<file path="src/rtl/mem_port_arbiter.sv">
//------------------------------------------------------------------------------
// mem_port_arbiter
// Shares one memory port between instruction fetch (I) and load/store (D).
// One outstanding transaction, D priority with an I anti-starvation guard,
// and a no-ack timeout that returns an error to the requester.
// Revision: 1.0 - initial release
//------------------------------------------------------------------------------
`default_nettype none

module mem_port_arbiter #(
    parameter int unsigned MAX_D_STREAK = 4,
    parameter int unsigned TIMEOUT      = 64
) (
    input  logic        clk,
    input  logic        rst,
    input  logic        if_req,
    input  logic [31:0] if_addr,
    output logic        if_ack,
    output logic [31:0] if_rdata,
    output logic        if_err,
    input  logic        d_req,
    input  logic        d_we,
    input  logic [31:0] d_addr,
    input  logic [31:0] d_wdata,
    input  logic [3:0]  d_wstrb,
    output logic        d_ack,
    output logic [31:0] d_rdata,
    output logic        d_err,
    output logic        mem_req,
    output logic        mem_we,
    output logic [31:0] mem_addr,
    output logic [31:0] mem_wdata,
    output logic [3:0]  mem_wstrb,
    input  logic        mem_ack,
    input  logic [31:0] mem_rdata,
    output logic        busy
);

    localparam int SW = (MAX_D_STREAK < 1) ? 1 : $clog2(MAX_D_STREAK + 1);
    localparam int TW = (TIMEOUT < 2) ? 1 : $clog2(TIMEOUT + 1);
    localparam logic [SW-1:0] STREAK_MAX = SW'(MAX_D_STREAK);
    localparam logic [TW-1:0] TMO_LAST   = TW'((TIMEOUT == 0) ? 0 : TIMEOUT - 1);

    typedef enum logic [1:0] {
        S_IDLE   = 2'd0,
        S_WAIT_I = 2'd1,
        S_WAIT_D = 2'd2,
        S_RESP   = 2'd3
    } state_t;

    state_t      state_q, state_d;
    logic [SW-1:0] streak_q, streak_d;
    logic [TW-1:0] tmo_q, tmo_d;
    logic        if_ack_q, if_ack_d, if_err_q, if_err_d;
    logic [31:0] if_rdata_q, if_rdata_d;
    logic        d_ack_q, d_ack_d, d_err_q, d_err_d;
    logic [31:0] d_rdata_q, d_rdata_d;
    logic        mem_req_q, mem_req_d, mem_we_q, mem_we_d;
    logic [31:0] mem_addr_q, mem_addr_d, mem_wdata_q, mem_wdata_d;
    logic [3:0]  mem_wstrb_q, mem_wstrb_d;
    logic        busy_q, busy_d;
    logic        w_streak_sat;

    // Byte lanes within a word are chosen by d_wstrb, so the low address bits are dropped.
    logic unused_d_addr_lsbs;
    assign unused_d_addr_lsbs = ^d_addr[1:0];

    assign w_streak_sat = (streak_q == STREAK_MAX);

    // Next-state and registered-output computation; everything holds unless changed.
    always_comb begin
        state_d     = state_q;
        streak_d    = streak_q;
        tmo_d       = tmo_q;
        if_ack_d    = 1'b0;
        if_err_d    = if_err_q;
        if_rdata_d  = if_rdata_q;
        d_ack_d     = 1'b0;
        d_err_d     = d_err_q;
        d_rdata_d   = d_rdata_q;
        mem_req_d   = mem_req_q;
        mem_we_d    = mem_we_q;
        mem_addr_d  = mem_addr_q;
        mem_wdata_d = mem_wdata_q;
        mem_wstrb_d = mem_wstrb_q;

        case (state_q)
            S_IDLE: begin
                if (d_req && !(if_req && w_streak_sat)) begin
                    state_d     = S_WAIT_D;
                    mem_req_d   = 1'b1;
                    mem_we_d    = d_we;
                    mem_addr_d  = {d_addr[31:2], 2'b00};
                    mem_wdata_d = d_wdata;
                    mem_wstrb_d = d_we ? d_wstrb : 4'b0000;
                    tmo_d       = '0;
                    // Only count D grants that actually made I wait.
                    streak_d    = if_req ? streak_q + SW'(1) : '0;
                end else if (if_req) begin
                    streak_d = '0;
                    if (if_addr[1:0] != 2'b00) begin
                        // Misaligned fetch is answered locally without touching memory.
                        state_d    = S_RESP;
                        if_ack_d   = 1'b1;
                        if_err_d   = 1'b1;
                        if_rdata_d = '0;
                    end else begin
                        state_d     = S_WAIT_I;
                        mem_req_d   = 1'b1;
                        mem_we_d    = 1'b0;
                        mem_addr_d  = if_addr;
                        mem_wdata_d = '0;
                        mem_wstrb_d = 4'b0000;
                        tmo_d       = '0;
                    end
                end
            end
            S_WAIT_I, S_WAIT_D: begin
                if (mem_ack) begin
                    state_d   = S_RESP;
                    mem_req_d = 1'b0;
                    if (state_q == S_WAIT_I) begin
                        if_ack_d   = 1'b1;
                        if_err_d   = 1'b0;
                        if_rdata_d = mem_rdata;
                    end else begin
                        d_ack_d   = 1'b1;
                        d_err_d   = 1'b0;
                        d_rdata_d = mem_we_q ? 32'h0 : mem_rdata;
                    end
                end else if ((TIMEOUT != 0) && (tmo_q == TMO_LAST)) begin
                    state_d   = S_RESP;
                    mem_req_d = 1'b0;
                    if (state_q == S_WAIT_I) begin
                        if_ack_d   = 1'b1;
                        if_err_d   = 1'b1;
                        if_rdata_d = '0;
                    end else begin
                        d_ack_d   = 1'b1;
                        d_err_d   = 1'b1;
                        d_rdata_d = '0;
                    end
                end else begin
                    tmo_d = tmo_q + TW'(1);
                end
            end
            S_RESP: begin
                // Acks default low here, so the response pulse lasts one cycle.
                state_d = S_IDLE;
            end
            default: state_d = S_IDLE;
        endcase

        busy_d = (state_d != S_IDLE);
    end

    // State and output registers; reset abandons any in-flight transaction.
    always_ff @(posedge clk or posedge rst) begin
        if (rst) begin
            state_q     <= S_IDLE;
            streak_q    <= '0;
            tmo_q       <= '0;
            if_ack_q    <= 1'b0;
            if_err_q    <= 1'b0;
            if_rdata_q  <= '0;
            d_ack_q     <= 1'b0;
            d_err_q     <= 1'b0;
            d_rdata_q   <= '0;
            mem_req_q   <= 1'b0;
            mem_we_q    <= 1'b0;
            mem_addr_q  <= '0;
            mem_wdata_q <= '0;
            mem_wstrb_q <= 4'b0000;
            busy_q      <= 1'b0;
        end else begin
            state_q     <= state_d;
            streak_q    <= streak_d;
            tmo_q       <= tmo_d;
            if_ack_q    <= if_ack_d;
            if_err_q    <= if_err_d;
            if_rdata_q  <= if_rdata_d;
            d_ack_q     <= d_ack_d;
            d_err_q     <= d_err_d;
            d_rdata_q   <= d_rdata_d;
            mem_req_q   <= mem_req_d;
            mem_we_q    <= mem_we_d;
            mem_addr_q  <= mem_addr_d;
            mem_wdata_q <= mem_wdata_d;
            mem_wstrb_q <= mem_wstrb_d;
            busy_q      <= busy_d;
        end
    end

    assign if_ack    = if_ack_q;
    assign if_err    = if_err_q;
    assign if_rdata  = if_rdata_q;
    assign d_ack     = d_ack_q;
    assign d_err     = d_err_q;
    assign d_rdata   = d_rdata_q;
    assign mem_req   = mem_req_q;
    assign mem_we    = mem_we_q;
    assign mem_addr  = mem_addr_q;
    assign mem_wdata = mem_wdata_q;
    assign mem_wstrb = mem_wstrb_q;
    assign busy      = busy_q;

endmodule

`default_nettype wire

</file>
<file path="config.mk">
export PLATFORM = asap7
export DESIGN_NAME = mem_port_arbiter
export DESIGN_NICKNAME = d
export VERILOG_FILES = /design/src/rtl/mem_port_arbiter.sv
export SDC_FILE = /design/constraint.sdc
export NUM_CORES = 1
export LEC_CHECK = 0
export BUFFER_PORTS_ARGS = -buffer_cell BUFx3_ASAP7_75t_R
export CAP_MARGIN = 20
export CORE_UTILIZATION = 29
export CORNER = TC
export CTS_CLUSTER_DIAMETER = 20
export DETAILED_ROUTE_END_ITERATION = 8
export MAX_ROUTING_LAYER = M5
export PLACE_DENSITY = 0.6
export SYNTH_ARGS = -nofsm -noshare
export SYNTH_HDL_FRONTEND = slang
export SYNTH_SLANG_ARGS = --single-unit
</file>
<file path="constraint.sdc">
# times in ps, capacitances in fF
create_clock -name clk -period 1310 [get_ports clk]
set_input_delay 131 -clock clk [delete_from_list [all_inputs] [get_ports clk]]
set_output_delay 131 -clock clk [all_outputs]
set_load 2 [all_outputs]
</file>
==> results of run 1 <==
## flip-flops by register name (all words and copies together), names as in the netlist
register,count
state_q,2
if_err,1
mem_addr,32
if_rdata,32
tmo_q,7
d_rdata,32
d_ack,1
streak_q,3
mem_we,1
mem_wstrb,4
if_ack,1
busy,1
mem_wdata,32
d_err,1
mem_req,1
## path summary, 6_finish.rpt
path	endpoint	startpoint	slack [ps]	depth (start not counted)
setup / recovery	mem_addr[16]	streak_q[0]	887	6
hold / removal	mem_addr[11]	mem_addr[11]	58	1
setup reg to reg	mem_addr[16]	streak_q[0]	887	6
hold reg to reg	mem_addr[11]	mem_addr[11]	58	1
max in group asynchronous	mem_addr[10]	rst	1098	3
min in group asynchronous	if_rdata[11]	rst	58	2
## Yosys cell counts (all sizes together) (3+ instances only)
library cell and number:
OAI22 3, AO21 38, DFFASRHQN 151, OAI21 4, NAND2 40, AND3 36
OA21 8, OA211 34, OR2 6, AO32 69, OR3 3, BUF 47
NOR2 6, OA22 3, INV 184, AND2 5, AOI21 33
## cell families (layout without fill, tap and decap cells)
family,after synthesis,in the layout,share of synthesized area
AND/OR/NAND/NOR,99,99,0.08733
flip-flops,151,151,0.5677
XOR/XNOR,1,1,0.001591
buffers and inverters,231,493,0.1189
other,1,151,0.0004338
AO/OA/AOI/OAI,196,196,0.2241
## metrics by stage
step | util | instances
after floorplan | - | 829
after global placement | 0.3865 | 1195
after detailed placement | 0.3865 | 1195
after CTS | 0.4015 | 1227
after global routing | 0.4015 | 1227
final | 0.4015 | 1227
## power by group
part           internal [W]  switching [W]
sequential         0.000210      0.0000275
combinational      0.000141       0.000149
clock             0.0000707      0.0000559
total              0.000421       0.000233
## cell type report
cell class | instances | area [um^2] | share of cell area
flip-flops and latches | 151 | 57.24 | 0.4180
tie cells | 151 | 6.605 | 0.04823
clock buffers | 24 | 4.374 | 0.03194
repair buffers | 277 | 24.29 | 0.1774
inverters | 184 | 8.150 | 0.05952
clock inverters | 8 | 0.7436 | 0.005430
well taps | 136 | 3.966 | 0.02896
multi-input cells | 296 | 31.57 | 0.2305
## routing by layer
layer	share of wire	global-route usage	wire [um]
M7	0	-	0
M4	0.14	0.04684	368
M5	0.051	0.02837	136
M6	0	-	0
M3	0.42	0.1263	1114
M2	0.39	0.1729	1026
## placed cells by master, fill, tap and decap left out, drive strengths merged, types with 2 or more instances in the layout
cell type,Yosys,routed
OAI21,4,4
OR3,3,3
OR2,6,6
TIEHI,1,151
AND2,5,5
DFFASRHQN,151,151
AO21,38,38
OA31,2,2
NOR2,6,6
INV,184,192
OA22,3,3
BUF,47,301
AND3,36,36
AOI21,33,33
OA21,8,8
AO32,69,69
OA211,34,34
OAI22,3,3
NAND2,40,40
==> impl_metrics.csv, run 1 <==
group,metric,value,unit
routing,drt-total-wl,2647,um
sta,hold_slack,57.74,ps
placed_design,gp_congestion,0.5877,
cts,clk_latency,85,ps
global_routing,grt_overflow,0,
routing,wire_per_inst,2.157,um
cts,cts_tree,"built",
cts,cts.sinks,151,
global_routing,grt_pass1_wl,4032,um
logic_synthesis,synth.avg_cell_area,0.1485,um^2
sta,relSlewSlack,0.2386,
cts,cts_made_buffers,17,
logic_synthesis,async_flop_share,1.000,
sta,setup_viol,0,
cts,cts_setup_buffers,0,
cts,clockBufferDepth,2,
placed_design,port_buffers,274,
logic_synthesis,synth_area,100.8,um^2
sta,fin_ws,886.7,ps
routing,viasPerCell,6.438,
logic_synthesis,netlist.area_leader.share,0.5677,
job,cap_violations,0,
floorplan,fp.dieH,20.65,um
floorplan,row_count,68,
logic_synthesis,syn_inst,679,
layout,fill_cells,1730,
routing,vias,7900,
power_and_ir_drop,p_per_area,4779,mW/mm^2
critical_path,required,1369,ps
critical_path,cp_top_family,"compound AO/OA/AOI/OAI gates",
sta,period_minus_slack,423.3,ps
sta,finClkSkew,6.191,ps
cts,cts_resized,0,
cts,htreeDepth,4,
cts,root_buffer,"BUFx4",
power_and_ir_drop,cellLeakagePower,97.64,nW
min_path,hold_path.class,"reg -> reg",
sta,rsz0062_at_grt,"false",
sta,tightest_slew,243.6,ps
routing,drtIter0Drc,183,
logic_synthesis,synth_seq_area_share,0.5677,
floorplan,dieArea,426.3,um^2
layout,final_area,136.9,um^2
critical_path,crit_type,"reg -> reg",
critical_path,crit_path_start_kind,"flip-flop",
placed_design,post-place-ws,809.3,ps
floorplan,ios,277,
power_and_ir_drop,power,0.0006543,W
critical_path,cpPeakStageDelay,98,ps
logic_synthesis,synthFlopType,"DFFASRHQNx1",
logic_synthesis,ys_seq_elements,151,
floorplan,core,341.1,um^2
critical_path,cp_max_fo,77,
layout,num_antenna_cells,0,
global_routing,grt_max_degree,112,
routing,antenna_left,0,
logic_synthesis,synth.distinct_cells,31,
global_routing,grt_pass1_vias,7296,
sta,slew_violations,0,
layout,area_growth,35.80,%
floorplan,start_util,0.2957,
placed_design,hpwl,1847,um
logic_synthesis,yosys.area.top_type,"DFFASRHQNx1",
critical_path,path_buf_inv,1,
power_and_ir_drop,vdd_drop_max,1.421,mV
sta,fin_tns_setup,0,ps
critical_path,critical_path.slowest_cell,"BUFx3",
logic_synthesis,yosys_warnings,1,
critical_path,cp_cell_sequence,"NAND2x1 > OA31x2 > BUFx3 > NAND2x1 > OA211x2 > AOI21x1",
placed_design,place_area,131.8,um^2
run_status,status,"completed",
sta,period_share,0.3231,
logic_synthesis,synthTopCellsByArea,"DFFASRHQNx1, AO32x1, INVx1",
critical_path,worstPathArrival,483,ps
routing,drc,0,
critical_path,end_kind,"flip-flop",
floorplan,die_w,20.65,um
layout,nets,1216,
cts,cts.clk_slew.worst_paths,16,ps
layout,drive_gt1_frac,0.3657,
critical_path,crit_path_frequent_cell,"NAND2x1",
sta,hold_violations,0,
sta,max_freq,2363,MHz
global_routing,track_usage,0.09773,
routing,first_pass_iters,4,
cts,cts_hold_buffers,0,
Power figures use the tool's default switching activity.
==> run 2, diff against run 1 <==
Settings changed: ABC_AREA from default to 1, PLACE_DENSITY 0.6 to 0.61.
Clock period 1310 ps to 363 ps, I/O delays scaled along.
==> impl_metrics.csv, run 2 <==
group,metric,value,unit
run_status,status,"completed",
placed_design,place_area,151.1,um^2
logic_synthesis,syn_inst,841,
routing,m2Wirelength,1127,um
layout,final_common_cell,"BUFx3",
logic_synthesis,synth_area,118.4,um^2
routing,wl_m4,255,um
cts,cts.sinks,151,
logic_synthesis,synth.distinct_cells,31,
sta,finClkSkew,4.595,ps
layout,fill_cells,2031,
floorplan,die_w,22.21,um
cts,htreeDepth,4,
sta,period_minus_slack,335.5,ps
logic_synthesis,async_flop_share,1.000,
logic_synthesis,synth.top_cells.by_count,"INVx1, DFFASRHQNx1, OAI21x1",
critical_path,rr_worst_depth,7,
layout,final_cell_mix,"BUFx3, BUFx2, INVx1, DFFASRHQNx1, TIEHIx1",
job,cap_violations,0,
sta,period_share,0.9243,
critical_path,crit_path_start_kind,"flip-flop",
floorplan,fp.dieH,22.21,um
cts,cts_tree,"built",
global_routing,grt_pass1_wl,4918,um
cts,cts.clk_slew.worst_paths,16,ps
sta,max_freq,2980,MHz
critical_path,critical_path.slowest_cell,"DFFASRHQNx1",
logic_synthesis,synth.most_common_cell,"INVx1",
min_path,hold_path.class,"in -> reg",
layout,num_antenna_cells,0,
critical_path,worstPathArrival,402,ps
routing,drt-total-wl,3163,um
floorplan,dieArea,493.2,um^2
floorplan,ios,277,
sta,setup_viol,0,
cts,clockBufferDepth,2,
cts,cts_resized,0,
logic_synthesis,synth_seq_area_share,0.4834,
sta,hold_violations,0,
logic_synthesis,synthFlopType,"DFFASRHQNx1",
logic_synthesis,ys_seq_elements,151,
global_routing,grt_pass1_vias,9827,
layout,area_growth,47.60,%
critical_path,cp_max_fo,32,
routing,drc,0,
global_routing,grt_max_degree,65,
placed_design,hpwl,2211,um
cts,cts_setup_buffers,0,
cts,clk_latency,86,ps
placed_design,port_buffers,274,
min_path,min_path_cells,5,
global_routing,grt_overflow,0,
layout,final_area,174.8,um^2
critical_path,crit_type,"reg -> reg",
floorplan,core,402.4,um^2
routing,viasPerCell,5.903,
sta,fin_tns_setup,0,ps
routing,first_pass_iters,4,
logic_synthesis,synthTopCellsByArea,"DFFASRHQNx1, OAI21x1, INVx1",
critical_path,cp_cell_sequence,"NAND2x2 > NOR2x1 > INVx2 > NOR2x2 > INVx2 > AO22x2 > BUFx2",
critical_path,end_kind,"flip-flop",
floorplan,row_count,74,
logic_synthesis,synth.avg_cell_area,0.1408,um^2
logic_synthesis,yosys.area.top_type,"DFFASRHQNx1",
layout,drive_gt1_frac,0.4446,
sta,relSlewSlack,0.4177,
sta,rsz0062_at_grt,"false",
power_and_ir_drop,p_per_area,15610,mW/mm^2
routing,vias,9875,
placed_design,gp_congestion,0.6052,
power_and_ir_drop,vdd_drop_max,4.472,mV
global_routing,track_usage,0.1029,
floorplan,start_util,0.2943,
cts,root_buffer,"BUFx4",
power_and_ir_drop,cellLeakagePower,130.2,nW
sta,hold_slack,5.733,ps
logic_synthesis,yosys_warnings,1,
cts,cts_made_buffers,17,
critical_path,cpPeakStageDelay,89,ps
logic_synthesis,netlist.area_leader.share,0.4834,
routing,antenna_left,0,
routing,wl_m3,1573,um
sta,slew_violations,0,
routing,drtIter0Drc,163,
critical_path,required,430,ps
routing,wire_per_inst,1.891,um
sta,tightest_slew,186.3,ps
layout,nets,1650,
critical_path,crit_path_frequent_cell,"INVx2",
run 2: critical path: cells and delay by family, from the launching register on:
| family | cells | cell delay (ps) |
|---|---|---|
| AO/OA/AOI/OAI | 1 | 37 |
| buffers and inverters | 3 | 95 |
| flip-flops | 1 | 89 |
| AND/OR/NAND/NOR | 3 | 80 |
run 2: cell type report:
cell class	count	area, um^2	share of cell area
tie cells	151	6.605	0.03779
well taps	148	4.316	0.02469
clock inverters	8	0.6998	0.004004
clock buffers	24	4.607	0.02636
repair buffers	553	45.17	0.2584
flip-flops and latches	151	57.24	0.3275
multi-input cells	437	47.24	0.2703
inverters	201	8.908	0.05097
run 2: worst paths after layout:
path	start	to	slack (ps)
setup / recovery	state_q[1]	mem_wdata[15]	27
hold / removal	mem_rdata[20]	d_rdata[20]	6
setup reg to reg	state_q[1]	mem_wdata[15]	27
hold reg to reg	d_rdata[1]	d_rdata[1]	56
max in group asynchronous	rst	d_ack	224
min in group asynchronous	rst	mem_wdata[27]	20
run 2: repair_timing:
action,in CTS,in global routing
hold buffers,236,16
hold endpoints to repair,193,15
endpoints found under the setup margin,0,0
run 2: report_power, final:
part           switching [W]  internal [W]
clock               0.000201      0.000270
sequential          0.000126      0.000737
combinational       0.000732      0.000662
total                0.00106       0.00167
run 2: layer usage:
metal  vias to the layer above  track usage  share of wire
M1                        3811            -              -
M2                        5319       0.1623           0.36
M3                         537       0.1656           0.50
M4                         208      0.02507          0.081
M5                           0      0.03317          0.065
M6                           0            -              0
M7                           -            -              0
run 2: stage by stage:
step                      setup WS [ps]    util  total power, W  cells
after floorplan                   87.60       -        0.001734    991
after global placement            48.07  0.3755        0.002155   1389
after detailed placement          40.10  0.3755        0.002162   1389
after CTS                         28.92  0.4314        0.002746   1657
after global routing              12.10  0.4343        0.002840   1673
final                             27.48  0.4343        0.002728   1673
run 2: logic make-up (layout without fill, tap and decap cells):
logic type      after synthesis  after routing  synth area share
compound gates              188            188            0.1779
xor+xnor                      1              1          0.001354
buf+inv                     252            786            0.1173
flops                       151            151            0.4834
other cells                   1            151         0.0003694
simple gates                248            248            0.2197
==> run 3, diff against run 2 <==
Settings changed: CTS_BUF_LIST from default to BUFx4_ASAP7_75t_R.
==> impl_metrics.csv, run 3 (synthesized netlist as in run 2, its figures left out) <==
group,metric,value,unit
run_status,status,"completed",
critical_path,crit_path_start_kind,"flip-flop",
cts,htreeDepth,4,
critical_path,crit_type,"reg -> reg",
floorplan,die_w,22.21,um
min_path,hold_path.class,"in -> async",
job,cap_violations,0,
layout,num_antenna_cells,0,
global_routing,grt_pass1_vias,9436,
layout,area_growth,41.80,%
sta,tightest_slew,193.2,ps
placed_design,port_buffers,274,
cts,cts_setup_buffers,0,
sta,hold_violations,0,
routing,viasPerCell,5.970,
cts,cts.sinks,151,
sta,slew_violations,0,
floorplan,dieArea,493.2,um^2
placed_design,gp_congestion,0.6052,
sta,period_share,0.9171,
global_routing,groute.layer.m2.usage,0.1603,
floorplan,row_count,74,
sta,setup_viol,0,
critical_path,r2r_slack,30,ps
cts,clk_latency,79,ps
cts,cts_made_buffers,17,
sta,relSlewSlack,0.3964,
layout,final_cell_mix,"BUFx3, INVx1, BUFx2, DFFASRHQNx1, TIEHIx1",
layout,drive_gt1_frac,0.4214,
critical_path,worstPathArrival,393,ps
global_routing,track_usage,0.1009,
power_and_ir_drop,cellLeakagePower,121.5,nW
global_routing,grtUsagem3,0.1596,
sta,max_freq,3004,MHz
routing,vias,9624,
cts,root_buffer,"BUFx4",
critical_path,path_buf_inv,2,
placed_design,place_inst,1389,
critical_path,cpPeakStageDelay,91,ps
cts,cts_tree,"built",
global_routing,grt_pass1_wl,4794,um
routing,antenna_left,0,
power_and_ir_drop,vdd_drop_max,3.919,mV
critical_path,crit_path_frequent_cell,"NOR2x1",
placed_design,hpwl,2211,um
sta,hold_slack,4.507,ps
routing,wire_per_inst,1.965,um
critical_path,rr_worst_depth,7,
global_routing,grt_max_degree,65,
floorplan,fp.dieH,22.21,um
sta,fin_tns_setup,0,ps
critical_path,r2r-end,"mem_addr[6]",
layout,nets,1589,
routing,first_pass_iters,4,
layout,final_common_cell,"BUFx3",
floorplan,ios,277,
critical_path,reg2reg_from,"state_q[1]",
sta,rsz0062_at_grt,"false",
critical_path,cp_top_family,"simple AND/OR/NAND/NOR gates",
global_routing,top_usage_layer,"M2",
cts,clockBufferDepth,2,
floorplan,start_util,0.2943,
global_routing,groute.layer.m4.usage,0.02499,
floorplan,core,402.4,um^2
routing,drc,0,
power_and_ir_drop,p_per_area,14730,mW/mm^2
routing,drtIter0Drc,129,
cts,cts.clk_slew.worst_paths,27,ps
critical_path,cp_cell_sequence,"NAND2x2 > NOR2x1 > INVx2 > NOR2x2 > BUFx3 > NOR2x1 > AO21x1",
global_routing,grt_overflow,0,
sta,period_minus_slack,332.9,ps
critical_path,required,423,ps
critical_path,end_kind,"flip-flop",
critical_path,critical_path.slowest_cell,"DFFASRHQNx1",
sta,finClkSkew,5.292,ps
critical_path,cp_max_fo,41,
routing,drt-total-wl,3168,um
cts,cts_resized,0,
layout,fin_cells,1612,
run 3: cell types whose count changed in the layout (fill, tap and decap cells not counted):
cell,delta
BUFx10,-20
BUFx4,+17
BUFx2,-62
INVx2,+6
BUFx8,-2
run 3: layout make-up:
type / instances / area [um^2]
fillers: 2017 / 234.5
flip-flops and latches: 151 / 57.24
multi-input cells: 437 / 47.24
repair buffers: 492 / 40.72
inverters: 201 / 8.908
tie cells: 151 / 6.605
well taps: 148 / 4.316
clock buffers: 18 / 1.837
clock inverters: 14 / 1.050
run 3: through the flow:
stage / setup WS (ps) / area [um^2] / power [W] / util
after floorplan: 87.60 / 125.0 / 0.001734 / -
after global placement: 48.07 / 151.1 / 0.002155 / 0.3755
after detailed placement: 40.10 / 151.1 / 0.002162 / 0.3755
after CTS: 38.64 / 165.0 / 0.002489 / 0.4100
after global routing: 16.85 / 167.9 / 0.002581 / 0.4173
final: 30.10 / 167.9 / 0.002474 / 0.4173
run 3: worst max path at each step:
stage,from,to,slack [ps],depth (start not counted)
2_1_floorplan,tmo_q[0],if_rdata[0],88,8
3_3_place_gp,state_q[1],mem_addr[14],48,7
3_5_place_dp,state_q[1],mem_addr[11],40,7
4_1_cts,state_q[1],mem_addr[11],39,7
5_1_grt,state_q[1],mem_addr[24],17,7
6_report,state_q[1],mem_addr[6],30,7
run 3: report_power, final:
part,leakage (nW),internal [W],total [W],switching [W]
Clock,3.27,0.000103,0.000291,0.000187
Combinational,93.8,0.000608,0.00132,0.000716
Sequential,24.4,0.000733,0.000859,0.000126
run 3: per-layer routing:
layer / vias to the layer above / wire (um) / share of wire
M7: - / 0 / 0
M1: 3689 / - / -
M4: 221 / 245 / 0.077
M5: 0 / 216 / 0.068
M2: 5178 / 1150 / 0.36
M6: 0 / 0 / 0
M3: 536 / 1555 / 0.49
run 3: timing repair:
item / 4_1_cts / 5_1_grt
endpoints found under the setup margin: 0 / 0
hold buffers: 151 / 40
endpoints found under the hold margin: 192 / 38
run 3: worst reg2reg max path: cells and delay by family (launching register included):
kind / cells / stage delay [ps]
DFF: 1 / 91
buffers and inverters: 2 / 76
AOI/OAI and AO/OA: 1 / 21
and+or+nand+nor: 4 / 126
